==> src/rtl/alu_issue_stage.sv <==
// Decode-and-issue stage in front of the ALU: RV32IM ALU-field decode, operand
// formation, and a 2-entry in-order skid buffer toward the ALU.
module alu_issue_stage #(
    parameter int XLEN = 32
) (
    input  logic            clk,
    input  logic            rst_n,
    input  logic            in_valid,
    output logic            in_ready,
    input  logic [31:0]     in_instr,
    input  logic [XLEN-1:0] in_rs1,
    input  logic [XLEN-1:0] in_rs2,
    input  logic [XLEN-1:0] in_pc,
    input  logic            flush,
    output logic            out_valid,
    input  logic            out_ready,
    output logic [2:0]      func,
    output logic [6:0]      funch,
    output logic [4:0]      mode,
    output logic [XLEN-1:0] ALUin1,
    output logic [XLEN-1:0] ALUin2,
    output logic [4:0]      rd,
    output logic            illegal
);

    localparam logic [4:0] MODE_OP    = 5'b01100;
    localparam logic [4:0] MODE_IMM   = 5'b00100;
    localparam logic [4:0] MODE_LUI   = 5'b01101;
    localparam logic [4:0] MODE_AUIPC = 5'b00101;

    typedef struct packed {
        logic            illegal;
        logic [2:0]      func;
        logic [6:0]      funch;
        logic [4:0]      mode;
        logic [4:0]      rd;
        logic [XLEN-1:0] a1;
        logic [XLEN-1:0] a2;
    } entry_t;

    entry_t     dec;
    entry_t     head_q;
    entry_t     skid_q;
    logic [1:0] cnt_q;
    logic [1:0] cnt_d;
    logic       rdy_q;
    logic       legal;
    logic       acc;
    logic       pop;
    logic [2:0] f3;
    logic [6:0] f7;

    assign f3 = in_instr[14:12];
    assign f7 = in_instr[31:25];

    always_comb begin
        dec      = '0;
        dec.mode = in_instr[6:2];
        dec.rd   = in_instr[11:7];
        legal    = 1'b0;
        if (in_instr[1:0] == 2'b11) begin
            case (in_instr[6:2])
                MODE_OP: begin
                    legal     = (f7 == 7'h00) || (f7 == 7'h01) ||
                                (f7 == 7'h20 && (f3 == 3'b000 || f3 == 3'b101));
                    dec.func  = f3;
                    dec.funch = f7;
                    dec.a1    = in_rs1;
                    dec.a2    = in_rs2;
                end
                MODE_IMM: begin
                    dec.func = f3;
                    dec.a1   = in_rs1;
                    if (f3 == 3'b001 || f3 == 3'b101) begin
                        legal     = (f7 == 7'h00) || (f3 == 3'b101 && f7 == 7'h20);
                        dec.funch = f7;
                        dec.a2    = {{(XLEN-5){1'b0}}, in_instr[24:20]};
                    end else begin
                        legal  = 1'b1;
                        dec.a2 = {{(XLEN-12){in_instr[31]}}, in_instr[31:20]};
                    end
                end
                MODE_LUI: begin
                    legal  = 1'b1;
                    dec.a2 = {in_instr[31:12], 12'b0};
                end
                MODE_AUIPC: begin
                    legal  = 1'b1;
                    dec.a1 = in_pc;
                    dec.a2 = {in_instr[31:12], 12'b0};
                end
                default: legal = 1'b0;
            endcase
        end
        // Unsupported encodings still issue, but with neutral control and operands.
        if (!legal) begin
            dec.func  = '0;
            dec.funch = '0;
            dec.a1    = '0;
            dec.a2    = '0;
        end
        dec.illegal = !legal;
    end

    assign acc = in_valid && rdy_q && !flush;
    assign pop = (cnt_q != 2'd0) && out_ready && !flush;

    always_comb begin
        cnt_d = cnt_q;
        if (flush) begin
            cnt_d = 2'd0;
        end else begin
            case ({acc, pop})
                2'b10:   cnt_d = cnt_q + 2'd1;
                2'b01:   cnt_d = cnt_q - 2'd1;
                default: cnt_d = cnt_q;
            endcase
        end
    end

    always_ff @(posedge clk or negedge rst_n) begin
        if (!rst_n) begin
            cnt_q  <= 2'd0;
            rdy_q  <= 1'b1;
            head_q <= '0;
            skid_q <= '0;
        end else begin
            cnt_q <= cnt_d;
            rdy_q <= (cnt_d != 2'd2);
            if (!flush) begin
                // New entry goes to head when it would otherwise be empty; skid only
                // ever holds the second-oldest entry.
                if (acc && (cnt_q == 2'd0 || pop))
                    head_q <= dec;
                else if (pop && cnt_q == 2'd2)
                    head_q <= skid_q;
                if (acc && cnt_q == 2'd1 && !pop)
                    skid_q <= dec;
            end
        end
    end

    assign in_ready  = rdy_q;
    assign out_valid = (cnt_q != 2'd0);
    assign illegal   = head_q.illegal;
    assign func      = head_q.func;
    assign funch     = head_q.funch;
    assign mode      = head_q.mode;
    assign rd        = head_q.rd;
    assign ALUin1    = head_q.a1;
    assign ALUin2    = head_q.a2;

endmodule

==> config.mk <==
export PLATFORM = asap7
export DESIGN_NAME = alu_issue_stage
export DESIGN_NICKNAME = d
export VERILOG_FILES = /design/src/rtl/alu_issue_stage.sv
export SDC_FILE = /design/constraint.sdc
export NUM_CORES = 1
export LEC_CHECK = 0
export BUFFER_PORTS_ARGS = -buffer_cell BUFx2_ASAP7_75t_R
export CORE_UTILIZATION = 30
export CORNER = TC
export DETAILED_ROUTE_END_ITERATION = 8
export GPL_TIMING_DRIVEN = 0
export SLEW_MARGIN = 20
export SYNTH_ARGS = -nofsm -noshare
export SYNTH_HDL_FRONTEND = slang
export SYNTH_SLANG_ARGS = --single-unit
==> constraint.sdc <==
# times in ps, capacitances in fF
create_clock -name clk -period 260 [get_ports clk]
set_input_delay 13 -clock clk [delete_from_list [all_inputs] [get_ports clk]]
set_output_delay 13 -clock clk [all_outputs]
set_load 0.5 [all_outputs]
==> results_dict.tcl, run 1 <==
set metrics [dict create \
    outcome "complete, but fails checks" \
    violations "negative setup slack" \
    final_cell_mix "467 x BUFx2, 164 x DFFASRHQNx1, 164 x TIEHIx1, 122 x NAND2x1, 98 x AO21x1" \
    leakage_uw 0.188 \
    overflow 0 \
    ant_nets 0 \
    max_slew_margin_pct 60.6 \
    final-instance-count-excl-fill 1788 \
    m3_usage_pct 18.2 \
    ys_seq_area_share_pct 44.2 \
    core-area_um2 461 \
    grt_pass1_vias 11175 \
    holdCritPathClass "in -> async" \
    setup-tns-final_ps -1764 \
    setup.worst_path.start "cnt_q[1]$_DFF_PN0_" \
    critPathKind "reg -> reg" \
    fp-row-count 79 \
    total_power_uw 2260 \
    r2r_slack_ps -18 \
    setup_viol 156 \
    tightest_slew_ps 126 \
    wl_per_cell_um 2.47 \
    portBuffers 219 \
    layout_commonest_cell "BUFx2" \
    clock_skew_ps 8.43 \
    m4_usage_pct 3.62 \
    cts_tree "done" \
    cts-root-buf "BUFx8" \
    num-nets-final 1750 \
    min_period_ps 278 \
    grt_usage_pct 9.38 \
    dr.first_iter.drc_count 267 \
    vias 12156 \
    crit_required_ps 320 \
    clk_latency_ps 83 \
    numCtsBuffers 17 \
    synth_area_um2 141 \
    slew_violations 0 \
    multiInputGateArea_um2 69.4 \
    ff_latch_area_um2 62.2 \
    grt-busiest-layer "M2" \
    synth_seq_cells 164 \
    grt_max_degree 65 \
    m2Wirelength_um 1690 \
    clk_pin_slew_worst_paths_ps 15 \
    wl_um 4410 \
    viasPerCell 6.80 \
    cts.path.max_buffers 2 \
    critPathMaxFanout 7 \
    place_congestion 0.564 \
    m4_length_um 491 \
    drt_first_pass_iters 4 \
    ys_warn_count 1 \
    critPathCaptureType "register" \
    hold_slack_ps 4.29 \
    area_growth_pct 47.7 \
    cp-start-kind "register" \
    grt_setup_unrepaired "yes" \
    wl_m3_um 2110 \
    dpl.hpwl_um 3030 \
    gr-usage-m2_pct 21.9 \
    die_w_um 23.7 \
    yosysUniqueCellTypes 32 \
    die_area_um2 559 \
    fmax_ghz 3.60 \
    syn_inst 957 \
    grt_pass1_wl_um 6450 \
    cts-htree-levels 4 \
    timing.rr.start "cnt_q[1]$_DFF_PN0_" \
    dieHeight_um 23.7 \
    period_share_pct 107 \
    hold_violations 0 \
    powerDensity_mw_per_mm2 10900 \
    initial_utilization_pct 30.5 \
    async_flop_share_pct 100 \
    ir_drop_mv 6.79 \
    dp.cells 1499 \
    maxCapViolCount 0 \
    setup_ws_ps -17.6 \
    arrival_ps 337 \
    cts.sinks 164 \
    io_pins 220 \
    diodes 0 \
    remaining_drc_errors 0 \
    synthFlopType "DFFASRHQNx1" \
    pre_cts_ws_ps -45.3 \
    synth_area_per_cell_um2 0.147 \
    fill_cells 2243 \
    drive_above_1_share_pct 47.8 \
]
sequential cells by signal, indices dropped and copies added, names as in the netlist:
register	count
skid_q	80
funch	3
illegal	1
cnt_q	2
func	3
rd	5
ALUin1	32
mode	5
ALUin2	32
in_ready	1
where the power goes:
part	internal, uW	switching [uW]
Sequential	738	111
Combinational	312	229
Clock	475	392
what timing repair did:
action / in CTS / in global routing
hold endpoints to repair: 261 / 44
gates cloned: 6 / 11
setup buffers: 14 / 8
setup endpoints to repair: 160 / 158
hold buffers: 209 / 8
pin swaps: 21 / 11
resized for setup: 111 / 81
layout make-up:
type | instances | share of cell area [%]
Buffer | 84 | 6.06
Clock buffer | 17 | 2.55
Clock inverter | 15 | 1.42
Inverter | 90 | 1.91
Multi-Input combinational cell | 618 | 33.4
Sequential cell | 164 | 29.9
Tap cell | 158 | 2.22
Tie cell | 164 | 3.45
Timing Repair Buffer | 478 | 19.1
cell usage after synthesis (all sizes together), types with 3 or more instances:
| master | instances | area share (%) |
|---|---|---|
| OAI22 | 10 | 1.0 |
| AO22 | 58 | 5.4 |
| NAND3 | 5 | 0.57 |
| OAI21 | 4 | 0.33 |
| AO31 | 44 | 7.3 |
| AND2 | 72 | 4.5 |
| NOR2 | 79 | 5.0 |
| INV | 90 | 2.8 |
| AO21 | 99 | 6.2 |
| AND4 | 10 | 0.73 |
| AOI211 | 3 | 0.37 |
| AND3 | 11 | 0.68 |
| OA211 | 33 | 2.7 |
| OR3 | 4 | 0.25 |
| BUF | 84 | 5.0 |
| OA21 | 10 | 0.73 |
| AOI21 | 3 | 0.25 |
| DFFASRHQN | 164 | 44 |
| AO32 | 44 | 3.6 |
| NAND2 | 123 | 7.7 |
metal layers:
metal	vias to the layer above	share of wire [%]
M1	4454	-
M2	6786	38
M3	806	48
M4	110	11
M5	0	2.8
M6	0	0
M7	-	0
worst max-delay path: stages (launching register included):
cell and delay, ps:
DFFASRHQNx1 58, BUFx6f 23, BUFx6f 16, AND5x2 62, AND3x4 38, OA21x2 32
AO21x1 22
per-stage QoR:
step / cell area (um2) / utilization [%]
floorplan: 148 / -
global placement: 169 / 36.6
detailed placement: 170 / 36.8
CTS: 200 / 43.3
global route: 208 / 45.1
finish: 208 / 45.1
cell families after synthesis:
group / share of synthesized area, %
buffers and inverters: 7.80
xor gates and xnor gates: 0.238
AOI/OAI and AO/OA: 28.0
DFF: 44.2
other: 0.0311
and+or+nand+nor: 19.7
final timing paths:
path / end / cells after the start
worst max-delay path: skid_q[10]$_DFFE_PN0P_ / 6
worst min-delay path: ALUin2[4]$_DFFE_PN0P_ / 6
worst max register to register: skid_q[10]$_DFFE_PN0P_ / 6
worst min register to register: skid_q[82]$_DFFE_PN0P_ / 1
max in group asynchronous: in_ready$_DFF_PN1_ / 8
min in group clk: skid_q[42]$_DFFE_PN0P_ / 5
Note: power is estimated with default switching activity, not from simulation.
==> run 2: changes to the inputs <==
Settings changed: CORE_ASPECT_RATIO set to 0.6.
==> results_dict.tcl, run 2 (synthesized netlist as in run 1, its figures left out) <==
set metrics [dict create \
    cts.path.max_buffers 2 \
    clk_latency_ps 80 \
    critPathMaxFanout 10 \
    total_power_uw 2220 \
    crit_required_ps 319 \
    numCtsBuffers 17 \
    die_w_um 30.0 \
    vias 12089 \
    portBuffers 219 \
    drt_first_pass_iters 4 \
    largest_reg_flops 80 \
    cts_tree "done" \
    hold_start "in_instr[24]" \
    tightest_slew_ps 125 \
    clk_pin_slew_worst_paths_ps 16 \
    hold_end "ALUin2[24]$_DFFE_PN0P_" \
    grt_pass1_vias 11461 \
    final_cell_mix "428 x BUFx2, 164 x DFFASRHQNx1, 164 x TIEHIx1, 121 x NAND2x1, 98 x AO21x1" \
    final_util_pct 43.5 \
    drive_above_1_share_pct 46.0 \
    io_pins 220 \
    cts-htree-levels 4 \
    dr.first_iter.drc_count 253 \
    viasPerCell 6.98 \
    reg2reg_depth 7 \
    dpl.hpwl_um 3150 \
    num-nets-final 1699 \
    max_slew_margin_pct 60.8 \
    grt_usage_pct 9.28 \
    critPathKind "reg -> reg" \
    grt_pass1_wl_um 6390 \
    diodes 0 \
    reg2reg_to "ALUin1[18]$_DFFE_PN0P_" \
    r2r_slack_ps -17 \
    core-area_um2 460 \
    maxCapViolCount 0 \
    timing.rr.start "cnt_q[0]$_DFF_PN0_" \
    cp-start-kind "register" \
    powerDensity_mw_per_mm2 11100 \
    fmax_ghz 3.60 \
    period_share_pct 107 \
    holdCritPathClass "in -> reg" \
    area_growth_pct 42.3 \
    die_area_um2 562 \
    min_path_cells 4 \
    hold_violations 0 \
    slew_violations 0 \
    leakage_uw 0.176 \
    fp-row-count 61 \
    outcome "complete, but fails checks" \
    regMostFlops "skid_q" \
    cts.sinks 164 \
    setup_ws_ps -17.5 \
    setup_viol 153 \
    ant_nets 0 \
    cts-root-buf "BUFx8" \
    layout_commonest_cell "BUFx2" \
    overflow 0 \
    critPathCaptureType "register" \
    wl_um 4360 \
    min_period_ps 277 \
    place_congestion 0.561 \
    dieHeight_um 18.8 \
    remaining_drc_errors 0 \
    arrival_ps 336 \
    ir_drop_mv 6.66 \
    violations "negative setup slack" \
    clock_skew_ps 5.85 \
    wl_per_cell_um 2.51 \
    initial_utilization_pct 30.6 \
    grt_max_degree 57 \
    grt_setup_unrepaired "yes" \
    hold_slack_ps 2.49 \
]
==> run 2: metal layers <==
metal | vias to the layer above | global-route usage [%] | wire length (um)
M7 | - | 0 | 0
M6 | 0 | 0 | 0
M5 | 0 | 2.37 | 186
M4 | 182 | 2.70 | 410
M3 | 848 | 17.6 | 1960
M2 | 6706 | 22.8 | 1800
M1 | 4353 | - | -
==> run 2: layout make-up <==
type,count,area [um2]
fillers,2272,260
multi-input cells,618,68.7
inverters,90,3.98
clock buffers,20,5.79
clock inverters,12,1.37
plain buffers,84,12.0
repair buffers,427,34.5
well taps,153,4.46
flip-flops and latches,164,62.2
tie cells,164,7.17
==> run 2: worst max-delay path, stage by stage, from the launching register on <==
cell and delay, ps:
DFFASRHQNx1 58, BUFx6f 22, AO21x2 26, AND4x2 46, BUFx6f 28, BUFx12f 24, AND2x2 20, AO32x1 25
==> run 2: power breakdown <==
| part | total [uW] | switching, uW | internal (uW) |
|---|---|---|---|
| sequential | 848 | 110 | 738 |
| combinational | 524 | 225 | 298 |
| clock | 852 | 356 | 495 |
| total | 2220 | 691 | 1530 |
==> run 2: stage by stage <==
step                      worst slack [ps]  cells  setup TNS (ps)  area (um2)
after floorplan                      0.429   1120               0         148
final                                -17.5   1732           -1369         200
after CTS                            -14.3   1725           -1125         197
after global placement                -192   1492          -16244         169
after global routing                 -20.8   1732           -2258         200
after detailed placement             -51.9   1495           -5875         170
==> run 2: worst max-delay path by stage <==
stage | from | end | slack, ps | cells after the start
2_1_floorplan | cnt_q[0]$_DFF_PN0_ | ALUin2[16]$_DFFE_PN0P_ | 0.4 | 6
3_3_place_gp | rst_n | in_ready$_DFF_PN1_ | -192 | 1
3_5_place_dp | cnt_q[0]$_DFF_PN0_ | ALUin2[14]$_DFFE_PN0P_ | -52 | 6
4_1_cts | cnt_q[1]$_DFF_PN0_ | skid_q[9]$_DFFE_PN0P_ | -14 | 6
5_1_grt | cnt_q[1]$_DFF_PN0_ | ALUin2[31]$_DFFE_PN0P_ | -21 | 9
6_report | cnt_q[0]$_DFF_PN0_ | ALUin1[18]$_DFFE_PN0P_ | -17 | 7
==> run 2: timing repair <==
action,4_1_cts,5_1_grt
hold buffers,175,1
pin swaps,15,17
resized for setup,121,35
endpoints found under the setup margin,160,161
setup buffers,17,1
gates cloned,6,5
endpoints found under the hold margin,271,2
==> run 3: changes to the inputs <==
Settings changed: RECOVER_POWER set to 25.
==> results_dict.tcl, run 3 (synthesized netlist as in run 1, its figures left out) <==
set metrics [dict create \
    drive_above_1_share_pct 46.0 \
    arrival_ps 336 \
    grt_max_degree 57 \
    layout_commonest_cell "BUFx2" \
    outcome "complete, but fails checks" \
    leakage_uw 0.175 \
    clk_pin_slew_worst_paths_ps 16 \
    drt_first_pass_iters 4 \
    setup_ws_ps -17.5 \
    viasPerCell 6.98 \
    area_growth_pct 42.0 \
    clock_skew_ps 5.85 \
    initial_utilization_pct 30.6 \
    grt_setup_unrepaired "yes" \
    fmax_ghz 3.60 \
    die_area_um2 562 \
    cts-htree-levels 4 \
    remaining_drc_errors 0 \
    final-instance-count-excl-fill 1732 \
    slew_violations 0 \
    largest_reg_flops 80 \
    critPathMaxFanout 10 \
    holdCritPathClass "in -> reg" \
    final_cell_mix "429 x BUFx2, 164 x DFFASRHQNx1, 164 x TIEHIx1, 121 x NAND2x1, 98 x AO21x1" \
    dr.first_iter.drc_count 253 \
    portBuffers 219 \
    reg2reg_depth 7 \
    num-nets-final 1699 \
    ant_nets 0 \
    fill_cells 2273 \
    cts.path.max_buffers 2 \
    die_w_um 30.0 \
    sw_frac_of_total_pct 31.1 \
    power_frac_clock_pct 38.3 \
    io_pins 220 \
    overflow 0 \
    timing.rr.start "cnt_q[0]$_DFF_PN0_" \
    dpl_cell_area_um2 170 \
    endpoint "ALUin1[18]$_DFFE_PN0P_" \
    dp.cells 1495 \
    fp-row-count 61 \
    m4_length_um 410 \
    hold_violations 0 \
    cts.sinks 164 \
    clk_latency_ps 80 \
    core-area_um2 460 \
    grt_usage_pct 9.28 \
    period_share_pct 107 \
    maxCapViolCount 0 \
    place_congestion 0.561 \
    reg2reg_to "ALUin1[18]$_DFFE_PN0P_" \
    min_period_ps 277 \
    pwr-share-seq_pct 38.2 \
    ir_drop_mv 6.66 \
    wl_per_cell_um 2.52 \
    wl_um 4360 \
    wl_m3_um 1960 \
    cts_tree "done" \
    powerDensity_mw_per_mm2 11100 \
    setup_viol 153 \
    crit_required_ps 319 \
    numCtsBuffers 17 \
    fin_area_um2 200 \
    cts-root-buf "BUFx8" \
    m2Wirelength_um 1800 \
    diodes 0 \
    combPwrFrac_pct 23.5 \
    grt_pass1_wl_um 6390 \
    violations "negative setup slack" \
    dpl.hpwl_um 3150 \
    regMostFlops "skid_q" \
    power.internal_uw 1530 \
    critPathKind "reg -> reg" \
    grt_pass1_vias 11461 \
    r2r_slack_ps -17 \
    dieHeight_um 18.8 \
    setup.worst_path.start "cnt_q[0]$_DFF_PN0_" \
    tightest_slew_ps 267 \
    switching_power_uw 691 \
    vias 12087 \
    critPathCaptureType "register" \
    max_slew_margin_pct 16.6 \
    cp-start-kind "register" \
]
## run 3: layout make-up
cell class	instances	area, um2	share of cell area, %
multi-input cells	618	68.7	34.4
flip-flops and latches	164	62.2	31.1
repair buffers	427	34.0	17.0
plain buffers	84	12.0	5.99
tie cells	164	7.17	3.59
clock buffers	20	5.79	2.90
well taps	153	4.46	2.23
inverters	90	3.98	1.99
clock inverters	12	1.37	0.686
## run 3: critical path: stages (launching register included)
cell	delay (ps)
DFFASRHQNx1	58
BUFx6f	22
AO21x2	26
AND4x2	46
BUFx6f	28
BUFx12f	24
AND2x2	20
AO32x1	25
## run 3: worst min-delay path by stage
stage                 startpoint                      to  slack (ps)  depth (start not counted)
detailed placement         rst_n       rd[3]$_DFFE_PN0P_           8                          1
floorplan                  rst_n      in_ready$_DFF_PN1_         -14                          0
finish              in_instr[24]  ALUin2[24]$_DFFE_PN0P_           2                          4
global placement           flush      cnt_q[0]$_DFF_PN0_          31                          2
global route          in_rs2[27]  ALUin2[27]$_DFFE_PN0P_         0.4                          4
CTS                 in_instr[16]  ALUin2[16]$_DFFE_PN0P_        0.02                          4
## run 3: through the flow
stage / TNS, ps / util (%) / power, uW / hold WS [ps] / setup WS (ps)
after floorplan: 0 / - / 1160 / -13.7 / 0.429
after global placement: -16244 / 36.7 / 1290 / 30.7 / -192
final: -1369 / 43.4 / 2220 / 2.49 / -17.5
after global routing: -2258 / 43.4 / 2290 / 0.389 / -20.8
after CTS: -1125 / 42.9 / 2220 / 0.0167 / -14.3
after detailed placement: -5875 / 37.0 / 1300 / 8.42 / -51.9
## run 3: timing repair
item / 4_1_cts / 5_1_grt
gates cloned: 6 / 5
gates resized for setup: 121 / 35
hold buffers: 175 / 1
setup buffers: 17 / 1
hold endpoints to repair: 271 / 2
endpoints found under the setup margin: 160 / 161
pin swaps: 15 / 17
## run 3: power groups by stage
stage	Combinational, uW	Sequential, uW	Clock, uW
after floorplan	321	843	0
after global placement	435	855	0
after detailed placement	446	854	0
after CTS	511	845	859
after global routing	546	855	886
final	522	848	852
## run 3: per-layer routing
| layer | GRT usage, % | part of all wire [%] | vias up |
|---|---|---|---|
| M1 | - | - | 4353 |
| M2 | 22.8 | 41 | 6704 |
| M3 | 17.6 | 45 | 848 |
| M4 | 2.70 | 9.4 | 182 |
| M5 | 2.37 | 4.3 | 0 |
| M6 | 0 | 0 | 0 |
| M7 | 0 | 0 | - |
